File: config.mk
export PLATFORM = asap7
export DESIGN_NAME = dds_sweep_ctrl_flat
export DESIGN_NICKNAME = d
export VERILOG_FILES = /design/src/rtl/dds_sweep_ctrl_if.sv /design/src/rtl/dds_sweep_ctrl.sv /design/src/flat_wrapper.sv
export SDC_FILE = /design/constraint.sdc
export NUM_CORES = 1
export LEC_CHECK = 0
export BUFFER_PORTS_ARGS = -buffer_cell BUFx2_ASAP7_75t_R
export CAP_MARGIN = 20
export CORE_UTILIZATION = 50
export CORNER = TC
export CTS_CLUSTER_DIAMETER = 50
export DETAILED_ROUTE_END_ITERATION = 10
export PLACE_DENSITY = 0.73
export SETUP_SLACK_MARGIN = 40.0
export SYNTH_ARGS = -nofsm -noshare
export SYNTH_HDL_FRONTEND = slang
export SYNTH_SLANG_ARGS = --single-unit
File: constraint.sdc
# times in ps, capacitances in fF
create_clock -name clk -period 1590 [get_ports clk]
set_input_delay 79.5 -clock clk [delete_from_list [all_inputs] [get_ports clk]]
set_output_delay 79.5 -clock clk [all_outputs]
set_load 2 [all_outputs]
File: src/rtl/dds_sweep_ctrl_if.sv
// Bus bundle between the DDS sweep controller and its host / datapath.
// master: the side that issues commands and observes the datapath words.
// slave : the sweep controller itself.
interface dds_sweep_ctrl_if #(
  parameter int FW = 16,
  parameter int PW = 8,
  parameter int DW = 16
);
  logic          start;
  logic          abort;
  logic [FW-1:0] f_start;
  logic [FW-1:0] f_stop;
  logic [FW-1:0] f_step;
  logic [DW-1:0] dwell;
  logic [PW-1:0] phase_in;
  logic          phase_ld;
  logic [FW-1:0] freq_word;
  logic [PW-1:0] phase_word;
  logic          busy;
  logic          step_strobe;
  logic          done;

  modport master (
    output start, abort, f_start, f_stop, f_step, dwell, phase_in, phase_ld,
    input  freq_word, phase_word, busy, step_strobe, done
  );

  modport slave (
    input  start, abort, f_start, f_stop, f_step, dwell, phase_in, phase_ld,
    output freq_word, phase_word, busy, step_strobe, done
  );
endinterface

File: src/rtl/dds_sweep_ctrl.sv
// DDS sweep controller: steps the frequency word linearly from f_start to
// f_stop, holding each word for max(dwell,1) cycles, and applies phase-offset
// loads glitch-free at word boundaries.
// Build option DDS_SWEEP_LOOP_EN: when defined, the sweep restarts at f_start
// after the f_stop dwell (done pulses on each restart) until aborted.
module dds_sweep_ctrl #(
  parameter int FW = 16,
  parameter int PW = 8,
  parameter int DW = 16
) (
  input  logic           clk,
  input  logic           rst_n,
  dds_sweep_ctrl_if.slave bus
);

  typedef enum logic [1:0] {
    ST_IDLE = 2'd0,
    ST_RUN  = 2'd1,
    ST_FIN  = 2'd2
  } state_t;

  state_t        state_r, state_s;
  logic [FW-1:0] freq_word_r, freq_word_s;
  logic [PW-1:0] phase_word_r, phase_word_s;
  logic          busy_r, busy_s;
  logic          step_strobe_r, step_strobe_s;
  logic          done_r, done_s;
  logic [FW-1:0] f_stop_r, f_stop_s;
  logic [FW-1:0] f_step_r, f_step_s;
  logic [DW-1:0] reload_r, reload_s;
  logic [DW-1:0] cnt_r, cnt_s;
  logic [PW-1:0] pend_r, pend_s;
  logic          pend_vld_r, pend_vld_s;
`ifdef DDS_SWEEP_LOOP_EN
  logic [FW-1:0] f_start_r, f_start_s;
`endif

  logic [DW-1:0] dwell_m1_s;
  logic [FW:0]   sum_s;
  logic [FW-1:0] next_word_s;
  logic          last_s;
  logic [PW-1:0] pend_cur_s;
  logic          pend_cur_vld_s;

  // A zero dwell behaves as one cycle, so the counter reload is max(dwell,1)-1.
  assign dwell_m1_s = (bus.dwell == {DW{1'b0}}) ? {DW{1'b0}}
                                                : bus.dwell - {{(DW-1){1'b0}}, 1'b1};

  // Next word computed one bit wider so a large step clamps to f_stop instead of wrapping.
  assign sum_s       = {1'b0, freq_word_r} + {1'b0, f_step_r};
  assign next_word_s = (sum_s > {1'b0, f_stop_r}) ? f_stop_r : sum_s[FW-1:0];
  assign last_s      = (f_step_r == {FW{1'b0}}) || (freq_word_r >= f_stop_r);

  // A load arriving this cycle supersedes any older pending value.
  assign pend_cur_s     = bus.phase_ld ? bus.phase_in : pend_r;
  assign pend_cur_vld_s = bus.phase_ld | pend_vld_r;

  // Next-state and next-register values for the sweep sequencer.
  always_comb begin
    state_s       = state_r;
    freq_word_s   = freq_word_r;
    phase_word_s  = phase_word_r;
    busy_s        = 1'b0;
    step_strobe_s = 1'b0;
    done_s        = 1'b0;
    f_stop_s      = f_stop_r;
    f_step_s      = f_step_r;
    reload_s      = reload_r;
    cnt_s         = cnt_r;
    pend_s        = pend_r;
    pend_vld_s    = pend_vld_r;
`ifdef DDS_SWEEP_LOOP_EN
    f_start_s     = f_start_r;
`endif

    case (state_r)
      ST_IDLE: begin
        if (bus.phase_ld) begin
          phase_word_s = bus.phase_in;
        end else begin
          phase_word_s = phase_word_r;
        end
        pend_vld_s = 1'b0;
        if (bus.start && !bus.abort) begin
          state_s     = ST_RUN;
          freq_word_s = bus.f_start;
          busy_s      = 1'b1;
          f_stop_s    = bus.f_stop;
          f_step_s    = bus.f_step;
          reload_s    = dwell_m1_s;
          cnt_s       = dwell_m1_s;
`ifdef DDS_SWEEP_LOOP_EN
          f_start_s   = bus.f_start;
`endif
        end else begin
          state_s = ST_IDLE;
        end
      end

      ST_RUN: begin
        if (bus.abort) begin
          // Leaving RUN flushes any pending phase; a coincident load wins.
          state_s = ST_IDLE;
          if (pend_cur_vld_s) begin
            phase_word_s = pend_cur_s;
          end else begin
            phase_word_s = phase_word_r;
          end
          pend_vld_s = 1'b0;
        end else begin
          busy_s     = 1'b1;
          pend_s     = pend_cur_s;
          pend_vld_s = pend_cur_vld_s;
          if (cnt_r != {DW{1'b0}}) begin
            cnt_s = cnt_r - {{(DW-1){1'b0}}, 1'b1};
          end else begin
            // Word boundary: the pending phase lands together with the word change.
            if (pend_cur_vld_s) begin
              phase_word_s = pend_cur_s;
            end else begin
              phase_word_s = phase_word_r;
            end
            pend_vld_s = 1'b0;
            if (last_s) begin
`ifdef DDS_SWEEP_LOOP_EN
              freq_word_s   = f_start_r;
              step_strobe_s = 1'b1;
              done_s        = 1'b1;
              cnt_s         = reload_r;
`else
              state_s = ST_FIN;
              busy_s  = 1'b0;
              done_s  = 1'b1;
`endif
            end else begin
              freq_word_s   = next_word_s;
              step_strobe_s = 1'b1;
              cnt_s         = reload_r;
            end
          end
        end
      end

      ST_FIN: begin
        state_s = ST_IDLE;
        if (bus.phase_ld) begin
          phase_word_s = bus.phase_in;
        end else begin
          phase_word_s = phase_word_r;
        end
        pend_vld_s = 1'b0;
      end

      default: begin
        state_s    = ST_IDLE;
        pend_vld_s = 1'b0;
      end
    endcase
  end

  // State register.
  always_ff @(posedge clk or negedge rst_n) begin
    if (!rst_n) begin
      state_r <= ST_IDLE;
    end else begin
      state_r <= state_s;
    end
  end

  // Datapath and output registers.
  always_ff @(posedge clk or negedge rst_n) begin
    if (!rst_n) begin
      freq_word_r   <= {FW{1'b0}};
      phase_word_r  <= {PW{1'b0}};
      busy_r        <= 1'b0;
      step_strobe_r <= 1'b0;
      done_r        <= 1'b0;
      f_stop_r      <= {FW{1'b0}};
      f_step_r      <= {FW{1'b0}};
      reload_r      <= {DW{1'b0}};
      cnt_r         <= {DW{1'b0}};
      pend_r        <= {PW{1'b0}};
      pend_vld_r    <= 1'b0;
`ifdef DDS_SWEEP_LOOP_EN
      f_start_r     <= {FW{1'b0}};
`endif
    end else begin
      freq_word_r   <= freq_word_s;
      phase_word_r  <= phase_word_s;
      busy_r        <= busy_s;
      step_strobe_r <= step_strobe_s;
      done_r        <= done_s;
      f_stop_r      <= f_stop_s;
      f_step_r      <= f_step_s;
      reload_r      <= reload_s;
      cnt_r         <= cnt_s;
      pend_r        <= pend_s;
      pend_vld_r    <= pend_vld_s;
`ifdef DDS_SWEEP_LOOP_EN
      f_start_r     <= f_start_s;
`endif
    end
  end

  assign bus.freq_word   = freq_word_r;
  assign bus.phase_word  = phase_word_r;
  assign bus.busy        = busy_r;
  assign bus.step_strobe = step_strobe_r;
  assign bus.done        = done_r;

endmodule
File: src/flat_wrapper.sv
// flat-port wrapper written by rule: the top's interface ports become plain ports
module dds_sweep_ctrl_flat 
#(
  parameter int FW = 16,
  parameter int PW = 8,
  parameter int DW = 16
)
  (clk, rst_n, bus_start, bus_abort, bus_f_start, bus_f_stop, bus_f_step, bus_dwell, bus_phase_in, bus_phase_ld, bus_freq_word, bus_phase_word, bus_busy, bus_step_strobe, bus_done);
  dds_sweep_ctrl_if #(.FW(FW), .PW(PW), .DW(DW)) bus_i ();
  input  logic clk;
  input  logic rst_n;
  input wire logic [$bits(bus_i.start)-1:0] bus_start;
  input wire logic [$bits(bus_i.abort)-1:0] bus_abort;
  input wire logic [$bits(bus_i.f_start)-1:0] bus_f_start;
  input wire logic [$bits(bus_i.f_stop)-1:0] bus_f_stop;
  input wire logic [$bits(bus_i.f_step)-1:0] bus_f_step;
  input wire logic [$bits(bus_i.dwell)-1:0] bus_dwell;
  input wire logic [$bits(bus_i.phase_in)-1:0] bus_phase_in;
  input wire logic [$bits(bus_i.phase_ld)-1:0] bus_phase_ld;
  output wire logic [$bits(bus_i.freq_word)-1:0] bus_freq_word;
  output wire logic [$bits(bus_i.phase_word)-1:0] bus_phase_word;
  output wire logic [$bits(bus_i.busy)-1:0] bus_busy;
  output wire logic [$bits(bus_i.step_strobe)-1:0] bus_step_strobe;
  output wire logic [$bits(bus_i.done)-1:0] bus_done;
  assign bus_i.start = bus_start;
  assign bus_i.abort = bus_abort;
  assign bus_i.f_start = bus_f_start;
  assign bus_i.f_stop = bus_f_stop;
  assign bus_i.f_step = bus_f_step;
  assign bus_i.dwell = bus_dwell;
  assign bus_i.phase_in = bus_phase_in;
  assign bus_i.phase_ld = bus_phase_ld;
  assign bus_freq_word = bus_i.freq_word;
  assign bus_phase_word = bus_i.phase_word;
  assign bus_busy = bus_i.busy;
  assign bus_step_strobe = bus_i.step_strobe;
  assign bus_done = bus_i.done;
  dds_sweep_ctrl #(.FW(FW), .PW(PW), .DW(DW)) u_core (.clk(clk), .rst_n(rst_n), .bus(bus_i));
endmodule
==> results.md, run 1 <==
* Final Cycle Share at 37.27%
* Leading area contributor after synthesis: DFFASRHQNx1_ASAP7_75t_R
* Overall fraction of global-route tracks in use at 10.15%
* Reg2Reg Setup Slack at 997 ps
* PostCTS Resize Cnt at 0
* Final-stage net count at approximately 1100
* Number of DRC violations after detailed-routing iteration 0 at ~280
* Cts hold-fix bufs at 0
* TritonCTS clock tree: done
* Post-synthesis to final-layout area growth at 11.09%
* Number of diodes added for antenna fixing at 0
* Final cell count without fillers at 1137
* Area occupied by registers at 38.67 um2
* Startpoint of the most critical setup path: u_core.cnt_r[1]$_DFFE_PN0P_
* Residual DRC count at 0
* Reg-to-Reg End: u_core.cnt_r[5]$_DFFE_PN0P_
* Routed wire length per instance at 2.196 um
* Count of vias placed by the detailed router at 8697
* Number of global-route vias before repair at 8003
* Clock root buffer master: BUFx4_ASAP7_75t_R
* CP required at about 1600 ps
* Avg Cell Area, Syn at approximately 0.14 um2
* Top library cells by usage in the layout, fill and taps aside: BUFx2_ASAP7_75t_R (103), DFFASRHQNx1_ASAP7_75t_R (102), TIEHIx1_ASAP7_75t_R (102)
* FP Rows at between 50 and 60
* Wire length of the first global-routing pass at roughly 3.9 mm
* Core outline area at ~230 um2
* Critical Setup Path Class: reg2reg
* PD cells at 3670 mW/mm2
* Element type at the critical path end: register
* Post-layout power at 0.4737 mW
* Async S/R FF share, synth at 100.0%
* Wire length after detailed routing at approximately 2.5 mm
* Share of the yosys chip area belonging to registers at approximately a third
* Post-route clock skew at 6.198 ps
* CTS H-Tree Depth at 3
* Vertical die dimension at between 15 and 20 um
* Post-synthesis instance area at 116.2 um2
* Maximum frequency from static timing analysis at 1688 MHz
* Starting density of the core at 50.64%
* Sink count of the clock tree at between 100 and 150
* Fraction of layout instances using a drive strength above 1 at between 30% and 40%
* Number of detailed-routing iterations run before antenna repair at 4
* Count of unique library cells instantiated by Yosys at 47
* Number of instances in the placed design at about 1100
* Peak ir drop on the vdd network at 1.359 mV
* Headroom to the max-slew limit at 43.09%
* Residual overflow from global routing at 0
* Yosys warns at 1
* Multi-input gate area in the final layout at approximately 70 um2
* Synthesized instance count at around 850
* Logic depth of the worst register-to-register path at 11
* Number of buffers added for setup after CTS at 0
* Number of pins exceeding their max-slew limit in the final report at 0
* End-of-flow core utilization at 56.26%
* Flip-flop cell with the highest count after synthesis: DFFASRHQNx1_ASAP7_75t_R
* Clock buffers created by TritonCTS at 9
* Sum Neg Setup Slack at 0 ps
* Residual antenna-violating net count after detailed routing at 0
* Path type of the worst min-delay path: in2async
* Number of maximum-capacitance constraint violations at 0
* # IOs at 104
* Number of buffer cells added on primary ports at 103
* Pin count of the biggest net entering global routing at between 70 and 80
* Arrival time at the worst endpoint at 639 ps
* Number of storage elements in the synthesis netlist at 102
* Transition at the pin with the smallest max-transition slack at 182.1 ps
* Area of the die at 297.3 um2
* Estimated wirelength of the detail-placed design at 1.877 mm
* Number of endpoints failing setup at the final stage at 0
* Final weighted congestion in routability-driven placement at roughly 0.6
* Clock slew seen by the registers of the worst setup and hold paths at between 30 and 40 ps
* Unrepaired setup endpoints after global routing: no
* Most frequent standard cell in the layout excluding fill and tap cells: BUFx2_ASAP7_75t_R
* Crit Reg-Reg Startpoint: u_core.cnt_r[1]$_DFFE_PN0P_
* Period minus WS final at slightly below 600 ps
* Clock latency of the later-clocked register in the worst-skew pair at 69 ps
* Final hold violation count at 0
* Top cells by area, synth: DFFASRHQNx1_ASAP7_75t_R (33%), AO21x1_ASAP7_75t_R (7.2%), NAND2x1_ASAP7_75t_R (5.1%)
* Fill cell total of the finished layout at 1254
* Run status: complete, no violations
* Area fraction of the dominant cell type after synthesis at 33.28%
* Leakage power total at 83.26 nW
* CTS max path bufs at 2
* Largest fanout on the critical path at 19
* CP startpoint kind: register
* Horiz. Die Dim at 17.24 um
* Avg Vias per Cell at around 7.6
power by group:
group	internal, mW	switching [mW]	total [mW]
clock	0.0130	0.0275	0.0406
combinational	0.153	0.156	0.309
sequential	0.0920	0.0325	0.125
total	0.258	0.216	0.474
through the flow:
stage	instance area (um2)	hold WS [ps]	setup WS (ps)
6_report	129.1	23.71	997.4
5_1_grt	129.1	20.56	976.9
4_1_cts	129.1	23.97	999.4
3_5_place_dp	127.3	58.29	1003
3_3_place_gp	127.3	56.32	1012
2_1_floorplan	120.6	54.67	1058
cells by family after synthesis:
kind of cell             Yosys count  share of synthesized area [%]
adder cells (fa/ha/maj)           12                          1.418
flip-flops                       102                          33.28
AND/OR/NAND/NOR                  276                          21.78
other                              1                        0.03765
AO/OA/AOI/OAI                    281                          28.64
buffers and inverters            122                          6.488
XOR/XNOR                          60                          8.357
layer usage:
metal / share of wire (%) / global-route usage, % / wire length (um) / vias up
M2: 37 / 23.93 / 926 / 4857
M5: 3.3 / 2.638 / 82 / 0
M7: 0 / 0 / 0 / -
M6: 0 / 0 / 0 / 0
M4: 8.5 / 1.686 / 213 / 98
M1: - / - / - / 3238
M3: 51 / 21.14 / 1274 / 504
worst max-delay path by stage:
| stage | to | slack [ps] | cells after the start |
|---|---|---|---|
| floorplan | u_core.bus.freq_word[13]$_DFFE_PN0P_ | 1058 | 14 |
| global placement | u_core.cnt_r[2]$_DFFE_PN0P_ | 1012 | 11 |
| detailed placement | u_core.cnt_r[2]$_DFFE_PN0P_ | 1003 | 11 |
| CTS | u_core.cnt_r[5]$_DFFE_PN0P_ | 999 | 11 |
| global route | u_core.cnt_r[8]$_DFFE_PN0P_ | 977 | 11 |
| finish | u_core.cnt_r[5]$_DFFE_PN0P_ | 997 | 11 |
critical path, stage by stage, from the launching register on:
cell	delay [ps]
DFFASRHQNx1_ASAP7_75t_R	80
AND5x1_ASAP7_75t_R	53
AND5x1_ASAP7_75t_R	51
AND3x1_ASAP7_75t_R	38
AND3x1_ASAP7_75t_R	36
AND2x2_ASAP7_75t_R	29
AND3x2_ASAP7_75t_R	44
NAND2x1_ASAP7_75t_R	14
OAI21x1_ASAP7_75t_R	76
INVx2_ASAP7_75t_R	65
OA211x2_ASAP7_75t_R	65
AOI21x1_ASAP7_75t_R	13
sequential cells by signal, summed over array words and instances, names as in the netlist, 2 cells and up:
| name | flops |
|---|---|
| u_core.pend_r | 8 |
| u_core.reload_r | 16 |
| u_core.bus.freq_word | 16 |
| u_core.cnt_r | 16 |
| u_core.f_step_r | 16 |
| u_core.bus.phase_word | 8 |
| u_core.f_stop_r | 16 |
| u_core.state_r | 2 |
final cells by class:
type	instances	area share, %
Clock inverter	6	0.5987
Tie cell	102	3.456
Multi-Input combinational cell	629	54.18
Inverter	69	2.361
Tap cell	112	2.530
Clock buffer	10	0.7681
Sequential cell	102	29.96
Timing Repair Buffer	107	6.145
synth_stat cells (14+ instances only):
cell type / count
AO31x2_ASAP7_75t_R: 16
AND4x1_ASAP7_75t_R: 14
OR4x1_ASAP7_75t_R: 18
XNOR2x2_ASAP7_75t_R: 26
BUFx2_ASAP7_75t_R: 36
OR3x1_ASAP7_75t_R: 31
AND2x2_ASAP7_75t_R: 35
NAND2x1_ASAP7_75t_R: 68
NOR2x1_ASAP7_75t_R: 39
INVx1_ASAP7_75t_R: 67
AO21x1_ASAP7_75t_R: 95
OAI21x1_ASAP7_75t_R: 14
OA21x2_ASAP7_75t_R: 37
AND3x1_ASAP7_75t_R: 33
AOI21x1_ASAP7_75t_R: 38
XOR2x2_ASAP7_75t_R: 28
DFFASRHQNx1_ASAP7_75t_R: 102
OR2x2_ASAP7_75t_R: 17
OA211x2_ASAP7_75t_R: 31
No activity file was read; power rests on OpenSTA's default activity.
==> run 2, diff against run 1 <==
--- a/config.mk
+++ b/config.mk
@@ -11,7 +11,7 @@
 export CORNER = TC
 export CTS_CLUSTER_DIAMETER = 50
 export DETAILED_ROUTE_END_ITERATION = 10
-export PLACE_DENSITY = 0.73
+export PLACE_DENSITY = 0.75
 export SETUP_SLACK_MARGIN = 40.0
 export SYNTH_ARGS = -nofsm -noshare
 export SYNTH_HDL_FRONTEND = slang
==> constraint.sdc (replaced) <==
# times in ps, capacitances in fF
create_clock -name clk -period 490 [get_ports clk]
set_input_delay 24.5 -clock clk [delete_from_list [all_inputs] [get_ports clk]]
set_output_delay 24.5 -clock clk [all_outputs]
set_load 2 [all_outputs]
==> run 2 against run 1 <==
Effect of this change:
- the flow now finishes with violations (negative hold slack, negative setup slack)
- critical path depth is 2 higher
- die area stayed put
- clock power grew to 3.7 times the previous value
==> results.md, run 2 (same netlist as run 1, synthesis figures left out) <==
* Period minus WS final at 504.8 ps (-87.77 ps)
* Residual overflow from global routing at 0 (unchanged)
* Pin count of the biggest net entering global routing at 83 (+11%)
* Final hold violation count at 1 (+1)
* Element type at the critical path end: register
* Clock latency of the later-clocked register in the worst-skew pair at 71 ps (+3 ps)
* Residual DRC count at 0 (unchanged)
* Wire length of the first global-routing pass at 4.317 mm (+9.7%)
* Area of the die at 297.3 um2 (unchanged)
* M2 routed wirelength after detailed routing at 1.012 mm (+9.3%)
* Leakage power total at 105.1 nW (+26%)
* Count of vias placed by the detailed router at 9641 (+11%)
* Core outline area at 229.4 um2 (unchanged)
* Wire length after detailed routing at 2.740 mm (+9.7%)
* Largest fanout on the critical path at 12 (-7)
* CTS H-Tree Depth at 3 (unchanged)
* Overall fraction of global-route tracks in use at 11.08% (+0.93 points)
* Number of pins exceeding their max-slew limit in the final report at 0 (unchanged)
* Post-layout power at 1.756 mW (+270%)
* Post-placement worst setup slack at -20.32 ps (-1023 ps)
* Avg Vias per Cell at 7.168 (-6.3%)
* Fraction of layout instances using a drive strength above 1 at 45.99% (+12 points)
* PD cells at 11860 mW/mm2 (+220%)
* Number of DRC violations after detailed-routing iteration 0 at 260 (-8.1%)
* Routed length on M4 at 229 um (+7.5%)
* Routed wire length per instance at 2.037 um (-7.2%)
* Top library cells by usage in the layout, fill and taps aside: BUFx2_ASAP7_75t_R (218), DFFASRHQNx1_ASAP7_75t_R (102), TIEHIx1_ASAP7_75t_R (102)
* Path type of the worst min-delay path: in2async
* # IOs at 104 (unchanged)
* Routed wire length on M3 at 1.430 mm (+12%)
* Number of maximum-capacitance constraint violations at 0 (unchanged)
* Final weighted congestion in routability-driven placement at 0.5881 (-3.2%)
* Final cell count without fillers at 1345 (+18%)
* FP Rows at 56 (unchanged)
* Peak ir drop on the vdd network at 4.756 mV (+250%)
* Final Cycle Share at 103.0% (+66 points)
* Most frequent standard cell in the layout excluding fill and tap cells: BUFx2_ASAP7_75t_R
* Violations in the final reports: negative hold slack, negative setup slack
* Clock root buffer master: BUFx4_ASAP7_75t_R
* Number of global-route vias before repair at 8852 (+11%)
* Final-stage net count at 1306 (+19%)
* Setup slack of the critical path after layout at -14.79 ps (-1012 ps)
* Clock slew seen by the registers of the worst setup and hold paths at 36 ps (+3 ps)
* Transition at the pin with the smallest max-transition slack at 187.5 ps (+5.415 ps)
* CP required at 542 ps (-1094 ps)
* Fill cell total of the finished layout at 1269 (+1.2%)
* Critical Setup Path Class: reg2reg
* Sink count of the clock tree at 102 (unchanged)
* Post-synthesis to final-layout area growth at 27.43%
* Post-route clock skew at 6.713 ps (+0.5141 ps)
* Unrepaired setup endpoints after global routing: yes
* Estimated wirelength of the detail-placed design at 1.970 mm (+4.9%)
* Uppermost signal routing layer after detailed routing: M5
* Headroom to the max-slew limit at 41.39% (-1.7 points)
* Run status: complete, but fails checks
* Number of instances in the placed design at 1199 (+7.0%)
* Maximum frequency from static timing analysis at 1981 MHz (+17%)
* Number of endpoints failing setup at the final stage at 16 (+16)
* Arrival time at the worst endpoint at 557 ps (-82 ps)
* CP startpoint kind: register
* Residual antenna-violating net count after detailed routing at 0 (unchanged)
* Hold_ws at -2.132 ps (-25.84 ps)
* Number of buffer cells added on primary ports at 103 (unchanged)
* TritonCTS clock tree: done
* Number of detailed-routing iterations run before antenna repair at 4 (unchanged)
* Horiz. Die Dim at 17.24 um (unchanged)
* Area occupied by registers at 38.67 um2 (unchanged)
* Multi-input gate area in the final layout at 70.86 um2 (+1.3%)
* Clock buffers created by TritonCTS at 9 (unchanged)
* Vertical die dimension at 17.24 um (unchanged)
* Number of diodes added for antenna fixing at 0 (unchanged)
* Starting density of the core at 50.64% (unchanged)
* CTS max path bufs at 2 (unchanged)
## run 2: changes by cell type in the layout (fill, tap and decap cells not counted), moves of 2 or more
| cell | before | now |
|---|---|---|
| INVx4_ASAP7_75t_R | 2 | 0 |
| AND5x1_ASAP7_75t_R | 4 | 2 |
| BUFx2_ASAP7_75t_R | 103 | 218 |
| AND5x2_ASAP7_75t_R | 0 | 2 |
| AND3x4_ASAP7_75t_R | 0 | 3 |
| INVx2_ASAP7_75t_R | 2 | 4 |
| INVx1_ASAP7_75t_R | 67 | 65 |
| AO22x2_ASAP7_75t_R | 1 | 3 |
| AND3x1_ASAP7_75t_R | 33 | 31 |
| BUFx6f_ASAP7_75t_R | 1 | 11 |
| BUFx3_ASAP7_75t_R | 4 | 81 |
## run 2: area by class of cell
| class | count | share of cell area, % |
|---|---|---|
| Sequential cell | 102 | 26.12 |
| Clock inverter | 6 | 1.034 |
| Inverter | 69 | 2.088 |
| Timing Repair Buffer | 312 | 16.86 |
| Timing Repair inverter | 2 | 0.08863 |
| Clock buffer | 10 | 0.7386 |
| Multi-Input combinational cell | 630 | 47.86 |
| Tie cell | 102 | 3.013 |
| Tap cell | 112 | 2.206 |
## run 2: per-stage QoR
stage,hold WS [ps],area [um2],util (%),setup TNS [ps]
final,-2.132,148.1,64.53,-175.1
after global routing,-0.08202,148.1,64.53,-373.9
after CTS,0.2323,146.2,63.73,-182.2
after global placement,32.62,135.4,59.03,-115.8
after detailed placement,32.65,135.4,59.03,-192.1
after floorplan,3.337,121.5,-,-356.9
## run 2: path summary, 6_finish.rpt
check	slack (ps)	startpoint	depth (start not counted)	to
setup / recovery	-15	u_core.bus.freq_word[2]$_DFFE_PN0P_	13	u_core.bus.freq_word[1]$_DFFE_PN0P_
hold / removal	-2	rst_n	4	u_core.f_stop_r[15]$_DFFE_PN0P_
setup reg to reg	-15	u_core.bus.freq_word[2]$_DFFE_PN0P_	13	u_core.bus.freq_word[1]$_DFFE_PN0P_
hold reg to reg	55	u_core.reload_r[8]$_DFFE_PN0P_	1	u_core.reload_r[8]$_DFFE_PN0P_
max in group asynchronous	426	rst_n	4	u_core.reload_r[0]$_DFFE_PN0P_
min in group clk	2	bus_abort	4	u_core.bus.step_strobe$_DFF_PN0_
## run 2: layer usage
metal	track usage [%]	up-vias
M1	-	3656
M2	25.88	5327
M3	23.63	578
M4	2.000	80
M5	2.219	0
M6	0	0
M7	0	-
## run 2: critical path, stage by stage (launching register included)
cell and delay [ps]:
DFFASRHQNx1_ASAP7_75t_R 76, BUFx3_ASAP7_75t_R 30, AND2x2_ASAP7_75t_R 22, OR5x1_ASAP7_75t_R 63, AND3x1_ASAP7_75t_R 27, OR5x1_ASAP7_75t_R 47, AND3x2_ASAP7_75t_R 26, XNOR2x1_ASAP7_75t_R 22
OR3x1_ASAP7_75t_R 32, OA33x2_ASAP7_75t_R 46, AOI22x1_ASAP7_75t_R 22, BUFx6f_ASAP7_75t_R 27, OR3x1_ASAP7_75t_R 21, AO31x2_ASAP7_75t_R 22
## run 2: repair_timing
action	4_1_cts	5_1_grt
cloned	1	2
setup buffers	3	8
resized for setup	3	10
setup endpoints to repair	27	28
hold endpoints to repair	101	10
hold buffers	106	10
pin swaps	12	6
## run 2: power by group
group	internal (mW)	switching, mW	leakage, nW
clock	0.0501	0.0990	2.25
sequential	0.298	0.0767	18.0
combinational	0.644	0.588	84.9
total	0.992	0.764	105
==> run 3, diff against run 2 <==
--- a/config.mk
+++ b/config.mk
@@ -11,7 +11,7 @@
 export CORNER = TC
 export CTS_CLUSTER_DIAMETER = 50
 export DETAILED_ROUTE_END_ITERATION = 10
-export PLACE_DENSITY = 0.75
+export PLACE_DENSITY = 0.73
 export SETUP_SLACK_MARGIN = 40.0
 export SYNTH_ARGS = -nofsm -noshare
 export SYNTH_HDL_FRONTEND = slang
==> constraint.sdc (replaced) <==
# times in ps, capacitances in fF
create_clock -name clk -period 530 [get_ports clk]
set_input_delay 26.5 -clock clk [delete_from_list [all_inputs] [get_ports clk]]
set_output_delay 26.5 -clock clk [all_outputs]
set_load 2 [all_outputs]
==> run 3 against run 2 <==
Effect of this change:
- maximum frequency fell by 2.9%
- worst hold slack improved by 2.7 ps
- critical path depth rose by 1
- clock skew fell by 0.14 ps
- count of clock-buffer cells in the layout did not move
- first-iteration DRC count fell by 22%
- highest routed layer unchanged
- setup slack improved by 25 ps
- the run now ends clean
- via count fell by 2.6%
- routed wire length fell by 2.2%
- global-route usage fell by 0.15 points
- die area did not move
==> results.md, run 3 (same netlist as run 1, synthesis figures left out) <==
* Run status: complete, no violations
* Post-route clock skew at 6.572 ps (-0.1402 ps)
* Horiz. Die Dim at 17.24 um (unchanged)
* Max incr delay on CP at 77 ps (about the same)
* Residual DRC count at 0 (unchanged)
* Setup slack of the critical path after layout at 10.37 ps (+25.16 ps)
* Avg Vias per Cell at 7.328 (+2.2%)
* Cell type with the highest occurrence count on the critical path: MAJx2_ASAP7_75t_R
* FP Rows at 56 (unchanged)
* Transition at the pin with the smallest max-transition slack at 204.7 ps (+17.14 ps)
* Reg2Reg Setup Slack at 10 ps (+25 ps)
* Routed length on M4 at 252 um (+10%)
* Part of the power in registers at 22.7% (+1.4 points)
* Maximum frequency from static timing analysis at 1924 MHz (-2.9%)
* Reg-to-Reg End: u_core.bus.freq_word[2]$_DFFE_PN0P_
* Number of detailed-routing iterations run before antenna repair at 4 (unchanged)
* Element type at the critical path end: register
* Count of vias placed by the detailed router at 9395 (-2.6%)
* Estimated wirelength of the detail-placed design at 1.950 mm (-1.0%)
* Clock latency of the later-clocked register in the worst-skew pair at 71 ps (about the same)
* Crit path buf inv count at 2 (unchanged)
* Leakage power total at 96.72 nW (-8.0%)
* Sum Neg Setup Slack at 0 ps (+175.1 ps)
* Number of diodes added for antenna fixing at 0 (unchanged)
* Cell family contributing the most delay on the critical path: compound AO/OA/AOI/OAI gates
* Headroom to the max-slew limit at 36.04% (-5.4 points)
* Final Cycle Share at 98.04% (-5.0 points)
* CP startpoint kind: register
* Overall fraction of global-route tracks in use at 10.93% (-0.15 points)
* Pin count of the biggest net entering global routing at 75 (-9.6%)
* PD cells at 11070 mW/mm2 (-6.7%)
* Routed wire length on M3 at 1.392 mm (-2.7%)
* Final hold violation count at 0 (-1)
* Most frequent standard cell in the layout excluding fill and tap cells: BUFx2_ASAP7_75t_R
* Power share of the clock group at 8.9% (+0.4 points)
* CTS H-Tree Depth at 3 (unchanged)
* Switching portion of total power at 44.62% (+1.1 points)
* Number of DRC violations after detailed-routing iteration 0 at 202 (-22%)
* Period minus WS final at 519.6 ps (+14.84 ps)
* Critical Setup Path Class: reg2reg
* Final-stage net count at 1243 (-4.8%)
* Vertical die dimension at 17.24 um (unchanged)
* Number of pins exceeding their max-slew limit in the final report at 0 (unchanged)
* Relative contribution of combinational cells to total power at 68.4% (-1.8 points)
* Unrepaired setup endpoints after global routing: yes
* CTS max path bufs at 2 (unchanged)
* Core outline area at 229.4 um2 (unchanged)
* Starting density of the core at 50.64% (unchanged)
* Crit Reg-Reg Startpoint: u_core.bus.freq_word[1]$_DFFE_PN0P_
* Fraction of layout instances using a drive strength above 1 at 42.82% (-3.2 points)
* Internal portion of total power at 0.8637 mW (-13%)
* Number of buffer cells added on primary ports at 103 (unchanged)
* Area of the die at 297.3 um2 (unchanged)
* Post-placement worst setup slack at 3.808 ps (+24.12 ps)
* CP required at 582 ps (+40 ps)
* Peak ir drop on the vdd network at 4.070 mV (-14%)
* M2 routed wirelength after detailed routing at 967 um (-4.4%)
* # IOs at 104 (unchanged)
* Logic depth of the worst register-to-register path at 14 (+1)
* Uppermost signal routing layer after detailed routing: M5
* TritonCTS clock tree: done
* Final weighted congestion in routability-driven placement at 0.6179 (+5.1%)
* Residual overflow from global routing at 0 (unchanged)
* Path type of the worst min-delay path: in2async
* Chain of cells forming the critical path: INVx2, FAx1, MAJx2, MAJx2, OA211x2, NAND3x1, AND3x2, XNOR2x2, OR4x1, OA33x2, AOI22x1, BUFx6f, OR3x1, AO31x2
* Wire length after detailed routing at 2.681 mm (-2.2%)
* Wire length of the first global-routing pass at 4.252 mm (-1.5%)
* Number of global-route vias before repair at 8590 (-3.0%)
* Clock root buffer master: BUFx4_ASAP7_75t_R
* Largest fanout on the critical path at 9 (-3)
* Sink count of the clock tree at 102 (unchanged)
* Post-synthesis to final-layout area growth at 21.31%
* Routed wire length per instance at 2.091 um (+2.7%)
* Arrival time at the worst endpoint at 572 ps (+15 ps)
* CP max stage cell: DFFASRHQNx1_ASAP7_75t_R
* Number of maximum-capacitance constraint violations at 0 (unchanged)
* Net Sw Power at 0.6960 mW (-8.9%)
* Top library cells by usage in the layout, fill and taps aside: BUFx2_ASAP7_75t_R (200), DFFASRHQNx1_ASAP7_75t_R (102), TIEHIx1_ASAP7_75t_R (102)
* Residual antenna-violating net count after detailed routing at 0 (unchanged)
* Clock slew seen by the registers of the worst setup and hold paths at 34 ps (-2 ps)
* Clock buffers created by TritonCTS at 9 (unchanged)
* Number of endpoints failing setup at the final stage at 0 (-16)
## run 3: how the worst max path moves through the flow
stage                                                   start                                   end  slack, ps  cells past startpoint
after global placement         u_core.f_step_r[1]$_DFFE_PN0P_  u_core.bus.freq_word[15]$_DFFE_PN0P_         11                     13
after floorplan                u_core.f_step_r[0]$_DFFE_PN0P_  u_core.bus.freq_word[13]$_DFFE_PN0P_          9                     14
final                     u_core.bus.freq_word[1]$_DFFE_PN0P_   u_core.bus.freq_word[2]$_DFFE_PN0P_         10                     14
after CTS                 u_core.bus.freq_word[1]$_DFFE_PN0P_   u_core.bus.freq_word[2]$_DFFE_PN0P_         13                     14
after global routing      u_core.bus.freq_word[1]$_DFFE_PN0P_   u_core.bus.freq_word[9]$_DFFE_PN0P_          2                     14
after detailed placement       u_core.f_step_r[1]$_DFFE_PN0P_  u_core.bus.freq_word[15]$_DFFE_PN0P_          4                     13
## run 3: worst register-to-register path, delay by kind of cell, from the launching register on
kind	cells	stage delay, ps
xor+xnor	1	36
flops	1	77
buf+inv	2	45
fa+ha+maj	3	98
compound gates	4	134
simple gates	4	113
## run 3: timing repair
action / in CTS / in global routing
hold buffers: 98 / 0
setup endpoints to repair: 27 / 27
endpoints found under the hold margin: 118 / 0
pin swaps: 10 / 3
setup buffers: 14 / 5
gates cloned: 2 / 0
gates resized for setup: 2 / 5
## run 3: power groups by stage
stage | Clock [mW] | Sequential, mW | Combinational, mW
3_5_place_dp | 0 | 0.363 | 0.975
3_3_place_gp | 0 | 0.362 | 0.971
4_1_cts | 0.140 | 0.353 | 1.04
6_report | 0.139 | 0.354 | 1.07
2_1_floorplan | 0 | 0.329 | 0.888
5_1_grt | 0.146 | 0.360 | 1.10
## run 3: stage by stage
stage               total power, mW  instances  area [um2]  hold WS, ps  util (%)
floorplan                     1.217        955       120.7        5.337         -
global placement              1.333       1147       129.7        51.11     56.52
detailed placement            1.338       1147       129.7        50.66     56.52
CTS                           1.534       1277       140.3        1.214     61.17
global route                  1.611       1282       140.9       0.3334     61.43
finish                        1.560       1282       140.9       0.6044     61.43
## run 3: routing by layer
layer / global-route usage (%) / vias up
M7: 0 / -
M6: 0 / 0
M5: 2.205 / 0
M4: 1.895 / 87
M3: 23.26 / 591
M2: 25.64 / 5186
M1: - / 3531
## run 3: cell type report
cell class / count / area, um2
clock buffer: 10 / 1.123
clock inverter: 6 / 0.9040
fill: 1276 / 88.49
inverter: 69 / 3.091
multi-input combinational: 630 / 70.22
sequential: 102 / 38.67
tap: 112 / 3.266
tie: 102 / 4.461
timing repair buffer: 251 / 19.22
